==> config.mk <==
export PLATFORM = asap7
export DESIGN_NAME = reg_bank_reader
export DESIGN_NICKNAME = d
export VERILOG_FILES = /design/src/rtl/reg_bank_reader.sv
export SDC_FILE = /design/constraint.sdc
export NUM_CORES = 1
export LEC_CHECK = 0
export BUFFER_PORTS_ARGS = -buffer_cell BUFx2_ASAP7_75t_R
export CORE_MARGIN = 2
export CORE_UTILIZATION = 48
export CORNER = BC
export CTS_CLUSTER_SIZE = 20
export DETAILED_ROUTE_END_ITERATION = 8
export PLACE_DENSITY = 0.94
export SETUP_SLACK_MARGIN = 15.0
export SLEW_MARGIN = 20
export SYNTH_ARGS = -nofsm -noshare
export SYNTH_HDL_FRONTEND = slang
export SYNTH_SLANG_ARGS = --single-unit
==> constraint.sdc <==
# times in ps, capacitances in fF
create_clock -name clk -period 270 [get_ports clk]
set_clock_uncertainty 15 [all_clocks]
set_input_delay 13.5 -clock clk [delete_from_list [all_inputs] [get_ports clk]]
set_output_delay 13.5 -clock clk [all_outputs]
set_load 0.5 [all_outputs]
==> src/rtl/reg_bank_reader.sv <==
// Burst reader: streams NUM_REG-wrapped consecutive bank registers per (start, length) request.
// Latency: first beat valid 1 cycle after request acceptance, then 1 beat/cycle.
// Backpressure: single output slot; nothing advances while o_rsp_valid && !i_rsp_ready.
module reg_bank_reader #(
  parameter int DATA_WIDTH = 8,
  parameter int NUM_REG = 6,
  localparam int SELECT_WIDTH = $clog2(NUM_REG),
  localparam int LEN_WIDTH = $clog2(NUM_REG + 1)
) (
  input  logic                    clk,
  input  logic                    rst,
  input  logic [DATA_WIDTH-1:0]   i_bank_data [NUM_REG],
  input  logic                    i_write_enable,
  input  logic [SELECT_WIDTH-1:0] i_write_select,
  input  logic [DATA_WIDTH-1:0]   i_write_data,
  input  logic                    i_req_valid,
  output logic                    o_req_ready,
  input  logic [SELECT_WIDTH-1:0] i_req_addr,
  input  logic [LEN_WIDTH-1:0]    i_req_len,
  output logic                    o_rsp_valid,
  input  logic                    i_rsp_ready,
  output logic [DATA_WIDTH-1:0]   o_rsp_data,
  output logic [SELECT_WIDTH-1:0] o_rsp_addr,
  output logic                    o_rsp_last,
  output logic                    o_rsp_err
);

  typedef enum logic {IDLE, BURST} state_t;

  // Address compare is one bit wider so a power-of-two NUM_REG still detects out-of-range.
  localparam logic [SELECT_WIDTH:0]   NUM_REG_A = (SELECT_WIDTH + 1)'(NUM_REG);
  localparam logic [LEN_WIDTH-1:0]    MAX_LEN   = LEN_WIDTH'(NUM_REG);
  localparam logic [SELECT_WIDTH-1:0] LAST_IDX  = SELECT_WIDTH'(NUM_REG - 1);

  state_t                  state_q, state_d;
  logic [SELECT_WIDTH-1:0] cur_q;
  logic [LEN_WIDTH-1:0]    remain_q;
  logic                    bad_q;

  logic                    slot_free;
  logic                    req_fire;
  logic                    req_bad;
  logic                    load_beat;
  logic                    beat_last;
  logic [DATA_WIDTH-1:0]   bank_rd;
  logic [DATA_WIDTH-1:0]   beat_data;

  assign slot_free = !o_rsp_valid || i_rsp_ready;
  assign req_fire  = i_req_valid && o_req_ready;
  assign req_bad   = (i_req_len == '0) || (i_req_len > MAX_LEN) ||
                     ({1'b0, i_req_addr} >= NUM_REG_A);
  assign beat_last = bad_q || (remain_q == LEN_WIDTH'(1));

  // Read mux over the bank; explicit compare keeps an out-of-range index harmless.
  always_comb begin
    bank_rd = '0;
    for (int i = 0; i < NUM_REG; i++) begin
      if (cur_q == SELECT_WIDTH'(i)) bank_rd = i_bank_data[i];
    end
  end

  // A write landing on the register being loaded this cycle wins over the stale bus value.
  always_comb begin
    beat_data = bank_rd;
    if (i_write_enable && (i_write_select == cur_q)) beat_data = i_write_data;
  end

  // State register.
  always_ff @(posedge clk or negedge rst) begin
    if (!rst) state_q <= IDLE;
    else      state_q <= state_d;
  end

  // Next state, request ready and beat-load strobe.
  always_comb begin
    state_d     = state_q;
    o_req_ready = 1'b0;
    load_beat   = 1'b0;
    case (state_q)
      IDLE: begin
        o_req_ready = 1'b1;
        if (i_req_valid) state_d = BURST;
      end
      BURST: begin
        if (slot_free) begin
          load_beat = 1'b1;
          if (beat_last) state_d = IDLE;
        end
      end
      default: state_d = IDLE;
    endcase
  end

  // Burst cursor: latched on acceptance, advanced with wrap on every beat load.
  always_ff @(posedge clk or negedge rst) begin
    if (!rst) begin
      cur_q    <= '0;
      remain_q <= '0;
      bad_q    <= 1'b0;
    end else if (req_fire) begin
      cur_q    <= i_req_addr;
      remain_q <= i_req_len;
      bad_q    <= req_bad;
    end else if (load_beat) begin
      cur_q    <= (cur_q == LAST_IDX) ? '0 : cur_q + SELECT_WIDTH'(1);
      remain_q <= remain_q - LEN_WIDTH'(1);
    end
  end

  // Output slot: load a beat when free, otherwise drain on handshake, otherwise hold.
  always_ff @(posedge clk or negedge rst) begin
    if (!rst) begin
      o_rsp_valid <= 1'b0;
      o_rsp_data  <= '0;
      o_rsp_addr  <= '0;
      o_rsp_last  <= 1'b0;
      o_rsp_err   <= 1'b0;
    end else if (load_beat) begin
      o_rsp_valid <= 1'b1;
      o_rsp_data  <= bad_q ? '0 : beat_data;
      o_rsp_addr  <= cur_q;
      o_rsp_last  <= beat_last;
      o_rsp_err   <= bad_q;
    end else if (o_rsp_valid && i_rsp_ready) begin
      o_rsp_valid <= 1'b0;
    end
  end

endmodule

==> results.sh, run 1 <==
export IMPL_vias_per_cell=6.65
export IMPL_htree_levels=1
export IMPL_syn_cell_area_um2=22.6
export IMPL_crit_type="register to register"
export IMPL_start_util=0.516
export IMPL_max_cap_viol_count=0
export IMPL_worstHoldEndpoint="o_rsp_data[0]"
export IMPL_status="complete, no violations"
export IMPL_clkTransAtPathRegs_ps=28
export IMPL_whs_path_depth=4
export IMPL_clk_latency_ps=35
export IMPL_dpl_hpwl_um=584
export IMPL_total_power_mw=0.871
export IMPL_ant_nets=0
export IMPL_synth_top_area_cell="DFFASRHQNx1"
export IMPL_rr_worst_depth=5
export IMPL_numPortBuffers=84
export IMPL_path_buf_inv=1
export IMPL_core_um2=43.7
export IMPL_whs_ps=1.07
export IMPL_grtUsageTotal=0.0747
export IMPL_grt_pass1_wl_um=1140
export IMPL_gp_congestion=0.554
export IMPL_grt_max_degree=23
export IMPL_period_needed_ps=232
export IMPL_instances_no_fill=350
export IMPL_wl_um=765
export IMPL_place_inst=310
export IMPL_cp_end_kind="register"
export IMPL_dr_wl_m3_um=372
export IMPL_final_hold_viol_count=0
export IMPL_startpoint_type="register"
export IMPL_yosysUniqueCellTypes=30
export IMPL_ys_seq_area_frac=0.370
export IMPL_crit_family="flip-flops"
export IMPL_rsz0062_at_grt="no"
export IMPL_slowest_stage="DFFASRHQNx1"
export IMPL_synth_area_leaders="DFFASRHQNx1 (37%), AO21x1 (10%), AO221x1 (6.5%)"
export IMPL_worst_pin_slew_ps=83.9
export IMPL_dpl_worst_slack_ps=42.0
export IMPL_drive_gt1_frac=0.546
export IMPL_crit_fanout=18
export IMPL_grt_remaining_overflow=0
export IMPL_netlist_instances=165
export IMPL_die_w_um=10.9
export IMPL_synthArstFlopShare=1.00
export IMPL_cts_tree="built"
export IMPL_finalSetupTns_ps=0
export IMPL_synth_seq_cells=22
export IMPL_maxClockFrequency_mhz=4310
export IMPL_drv_slew=0
export IMPL_synth_top_cell_area_share=0.370
export IMPL_regToRegStartpoint="cur_q[1]"
export IMPL_cts_num_sinks=22
export IMPL_cts_buffer_depth=2
export IMPL_ys_flop_type="DFFASRHQNx1"
export IMPL_dr_wl_m4_um=92
export IMPL_syn_area_per_cell_um2=0.137
export IMPL_wl_per_cell_um=2.19
export IMPL_fp_row_count=24
export IMPL_grt_pass1_vias=2268
export IMPL_synth_warnings=1
export IMPL_setup_violations=0
export IMPL_area_growth_pct=46.9
export IMPL_dr_pass1_iters=4
export IMPL_hold_start="i_write_data[0]"
export IMPL_critPathArrivalTime_ps=252
export IMPL_wl_m2_um=225
export IMPL_worstPathCellList="INVx2 > AND4x2 > OR4x1 > AO21x1 > AO222x2"
export IMPL_pin_count=85
export IMPL_finalWorstSetupSlack_ps=37.9
export IMPL_p_per_area_mw_per_mm2=26300
export IMPL_cts_buffers_inserted=3
export IMPL_relSlewSlack=0.738
export IMPL_critPathMaxStageDelay_ps=80
export IMPL_fin_crit_sh=0.860
export IMPL_hp_class="primary input to register"
export IMPL_rrSetupSlack_ps=38
export IMPL_die_area_um2=118
export IMPL_route_detailed_drc=0
export IMPL_dr_total_vias=2329
export IMPL_cts_root_buf="BUFx2"
export IMPL_postCtsSetupBuffers=0
export IMPL_p_leak_nw=16.8
export IMPL_diodes=0
export IMPL_cp_required_ps=290
export IMPL_die_height_um=10.9
export IMPL_nets=374
export IMPL_drt_iter0_drc=149
export IMPL_vdd_drop_max_mv=5.18
export IMPL_timing_rr_end="o_rsp_data[6]"
-- report_power, final --
part,leakage (nW),internal (mW),total (mW),switching [mW]
clock network,0.130,0.0153,0.0519,0.0366
logic,14.1,0.318,0.559,0.241
registers,2.53,0.196,0.260,0.0643
total,16.8,0.529,0.871,0.342
-- flip-flops by register name, indices dropped and copies added, names as in the netlist --
name / cells
bad_q: 1
cur_q: 3
o_rsp_addr: 3
o_rsp_data: 8
o_rsp_err: 1
o_rsp_last: 1
o_rsp_valid: 1
remain_q: 3
state_q: 1
-- cells in the final DEF, fill, tap and decap left out, drive strengths merged, types with 5 or more instances in the layout --
cell       count
OR3            5
OA21           5
AO21          28
BUF          125
AO32           9
AO222          6
DFFASRHQN     22
AO221         10
AND3           9
INV           23
AND2          14
TIEHI         22
NOR2           5
-- worst min-delay path, stage by stage --
cell and delay (ps):
BUFx2 11, BUFx2 12, BUFx2 12, AO222x2 18
-- through the flow --
| step | cell area [um^2] | utilization |
|---|---|---|
| after detailed placement | 30.2 | 0.691 |
| after floorplan | 23.5 | - |
| after global placement | 30.2 | 0.691 |
| after CTS | 33.1 | 0.756 |
| after global routing | 33.1 | 0.757 |
| final | 33.1 | 0.757 |
-- area by class of cell --
class                   count  area (um^2)
inverters                  23         1.02
flip-flops and latches     22         8.34
multi-input cells         110         12.2
well taps                  48         1.40
fillers                   233         10.6
clock buffers               3        0.219
repair buffers            122         8.97
tie cells                  22        0.962
-- Yosys cell counts (2+ instances only) --
library cell	n
AO21x1	26
AO32x1	9
BUFx2	2
AO222x2	6
AO22x1	3
OA21x2	5
XNOR2x2	2
NOR2x2	2
AND2x4	2
AND3x1	8
AO21x2	2
DFFASRHQNx1	22
NOR2x1	3
AND2x2	12
XOR2x1	2
AND4x2	3
BUFx3	4
OR2x2	2
BUFx6f	3
AO221x1	10
OR3x1	5
AOI21x1	3
INVx1	22
-- repair_timing --
| action | in CTS | in global routing |
|---|---|---|
| endpoints found under the setup margin | 0 | 0 |
| hold buffers | 36 | 1 |
| gates resized for setup | 0 | 0 |
| hold endpoints to repair | 39 | 1 |
-- layer usage --
metal  GRT usage  vias up  share of wire
M2         0.140     1184           0.29
M4        0.0276       65           0.12
M6             0        0              0
M3         0.153      222           0.49
M1             -      858              -
M7             0        -              0
M5        0.0430        0          0.097
-- worst max path at each step --
stage / to / slack (ps) / from / cells after the start
after floorplan: o_rsp_data[3] / 68 / cur_q[2] / 5
after CTS: o_rsp_data[6] / 41 / cur_q[1] / 5
after global placement: o_rsp_data[6] / 46 / cur_q[1] / 5
final: o_rsp_data[6] / 38 / cur_q[1] / 5
after detailed placement: o_rsp_data[6] / 42 / cur_q[1] / 5
after global routing: o_rsp_data[6] / 34 / cur_q[1] / 5
-- cells by family (layout without fill, tap and decap cells) --
logic type / after synthesis / after routing / share of synthesized area
other cells: 1 / 22 / 0.00194
flops: 22 / 22 / 0.370
xor+xnor: 5 / 5 / 0.0368
buf+inv: 32 / 148 / 0.0866
simple gates: 40 / 40 / 0.175
compound gates: 65 / 65 / 0.330
No activity file was read; power rests on OpenSTA's default activity.
==> run 2: changes to the inputs <==
--- a/config.mk
+++ b/config.mk
@@ -5,13 +5,13 @@
 export SDC_FILE = /design/constraint.sdc
 export NUM_CORES = 1
 export LEC_CHECK = 0
-export BUFFER_PORTS_ARGS = -buffer_cell BUFx2_ASAP7_75t_R
 export CORE_MARGIN = 2
-export CORE_UTILIZATION = 48
+export CORE_UTILIZATION = 60
 export CORNER = BC
 export CTS_CLUSTER_SIZE = 20
 export DETAILED_ROUTE_END_ITERATION = 8
-export PLACE_DENSITY = 0.94
+export DONT_BUFFER_PORTS = 1
+export PLACE_DENSITY = 0.9
 export SETUP_SLACK_MARGIN = 15.0
 export SLEW_MARGIN = 20
 export SYNTH_ARGS = -nofsm -noshare
==> run 2 against run 1 <==
Against the previous run:
- critical path type unchanged
- first-iteration DRC count is 45% lower
- clock-buffer cell count stayed put
- highest routed layer unchanged
- core utilization is 2.4 points higher
- fmax is 5.5% lower
==> results.sh, run 2 (synthesis gave the netlist of run 1 again) <==
export IMPL_status="complete, no violations"
export IMPL_hp_class="primary input to register"
export IMPL_grt_remaining_overflow=0
export IMPL_startpoint_type="register"
export IMPL_core_um2=35.9
export IMPL_vdd_drop_max_mv=8.23
export IMPL_grtUsageTotal=0.0787
export IMPL_period_needed_ps=246
export IMPL_cts_buffer_depth=2
export IMPL_cts_root_buf="BUFx2"
export IMPL_whs_ps=1.46
export IMPL_largest_register_ffs=8
export IMPL_final_hold_viol_count=0
export IMPL_dpl_worst_slack_ps=49.2
export IMPL_final_cell_mix="BUFx2 (56), AO21x1 (26), INVx1 (22), DFFASRHQNx1 (22), TIEHIx1 (22)"
export IMPL_rsz0062_at_grt="no"
export IMPL_worst_pin_slew_ps=76.7
export IMPL_fin_util=0.781
export IMPL_worstPathCellList="NOR2x1 > AND3x4 > AO22x1 > BUFx2 > AO21x2 > BUFx2"
export IMPL_cp_required_ps=287
export IMPL_max_cap_viol_count=0
export IMPL_area_growth_pct=24.4
export IMPL_vias_per_cell=7.35
export IMPL_p_leak_nw=13.8
export IMPL_die_area_um2=103
export IMPL_regMostFlops="o_rsp_data"
export IMPL_place_inst=222
export IMPL_instances_no_fill=278
export IMPL_numPortBuffers=0
export IMPL_p_per_area_mw_per_mm2=30900
export IMPL_maxClockFrequency_mhz=4070
export IMPL_finalWorstSetupSlack_ps=24.2
export IMPL_diodes=0
export IMPL_die_height_um=10.1
export IMPL_drv_slew=0
export IMPL_drt_iter0_drc=82
export IMPL_ant_nets=0
export IMPL_clkTransAtPathRegs_ps=27
export IMPL_grt_pass1_vias=1941
export IMPL_wl_per_cell_um=2.41
export IMPL_cts_num_sinks=22
export IMPL_dr_wl_m3_um=296
export IMPL_pin_count=85
export IMPL_clk_latency_ps=36
export IMPL_gp_congestion=0.554
export IMPL_route_detailed_drc=0
export IMPL_slowest_stage="DFFASRHQNx1"
export IMPL_cts_tree="built"
export IMPL_crit_type="register to register"
export IMPL_start_util=0.628
export IMPL_grt_max_degree=23
export IMPL_htree_levels=1
export IMPL_dr_wl_m4_um=119
export IMPL_relSlewSlack=0.760
export IMPL_cp_end_kind="register"
export IMPL_crit_fanout=13
export IMPL_cts_buffers_inserted=3
export IMPL_fin_crit_sh=0.910
export IMPL_setup_violations=0
export IMPL_dpl_hpwl_um=514
export IMPL_cp_common_cell="BUFx2"
export IMPL_critPathMaxStageDelay_ps=74
export IMPL_wl_um=671
export IMPL_fp_row_count=22
export IMPL_total_power_mw=0.866
export IMPL_cts_resized=0
export IMPL_drive_gt1_frac=0.415
export IMPL_die_w_um=10.1
export IMPL_wl_m2_um=182
export IMPL_critPathArrivalTime_ps=263
export IMPL_grt_pass1_wl_um=1000
export IMPL_dr_total_vias=2042
export IMPL_dpl_cell_area_um2=24.0
export IMPL_final_common_cell="BUFx2"
export IMPL_nets=306
export IMPL_final_area_um2=28.1
export IMPL_finalSetupTns_ps=0
export IMPL_dr_pass1_iters=5
## run 2: cell types whose count changed in the layout (fill, tap and decap cells not counted), sizes merged
cell  change
BUF      -68
## run 2: critical path, delay by kind of cell, from the launching register on
kind                   cells  cell delay [ps]
buffers and inverters      2               27
and+or+nand+nor            2               85
DFF                        1               74
AOI/OAI and AO/OA          2               38
## run 2: power breakdown
part	switching, mW	leakage [nW]	internal (mW)
Clock	0.0354	0.130	0.0153
Combinational	0.237	11.2	0.317
Sequential	0.0651	2.53	0.196
Total	0.338	13.8	0.528
## run 2: layer usage
layer	share of wire	track usage	vias to the layer above
M3	0.44	0.144	222
M1	-	-	721
M2	0.27	0.139	1046
M5	0.11	0.0535	0
M7	0	0	-
M6	0	0	0
M4	0.18	0.0552	53
## run 2: layout make-up
cell class | count | area [um^2]
clock buffer | 3 | 0.219
fill | 156 | 7.87
inverter | 23 | 1.02
multi-input combinational | 110 | 12.2
sequential | 22 | 8.34
tap | 44 | 1.28
tie | 22 | 0.962
timing repair buffer | 54 | 4.01
## run 2: final timing paths
| kind | endpoint | slack [ps] | start | depth (start not counted) |
|---|---|---|---|---|
| worst max-delay path | o_rsp_data[3] | 24 | state_q | 6 |
| worst min-delay path | cur_q[2] | 1 | i_req_addr[2] | 4 |
| worst max register to register | o_rsp_data[3] | 24 | state_q | 6 |
| worst min register to register | o_rsp_addr[0] | 26 | o_rsp_addr[0] | 1 |
| max in group asynchronous | o_rsp_data[6] | 219 | rst | 4 |
| min in group asynchronous | remain_q[0] | 4 | rst | 4 |
## run 2: repair_timing
action | in CTS | in global routing
endpoints found under the hold margin | 40 | 0
setup buffers | 0 | 0
hold buffers | 53 | 0
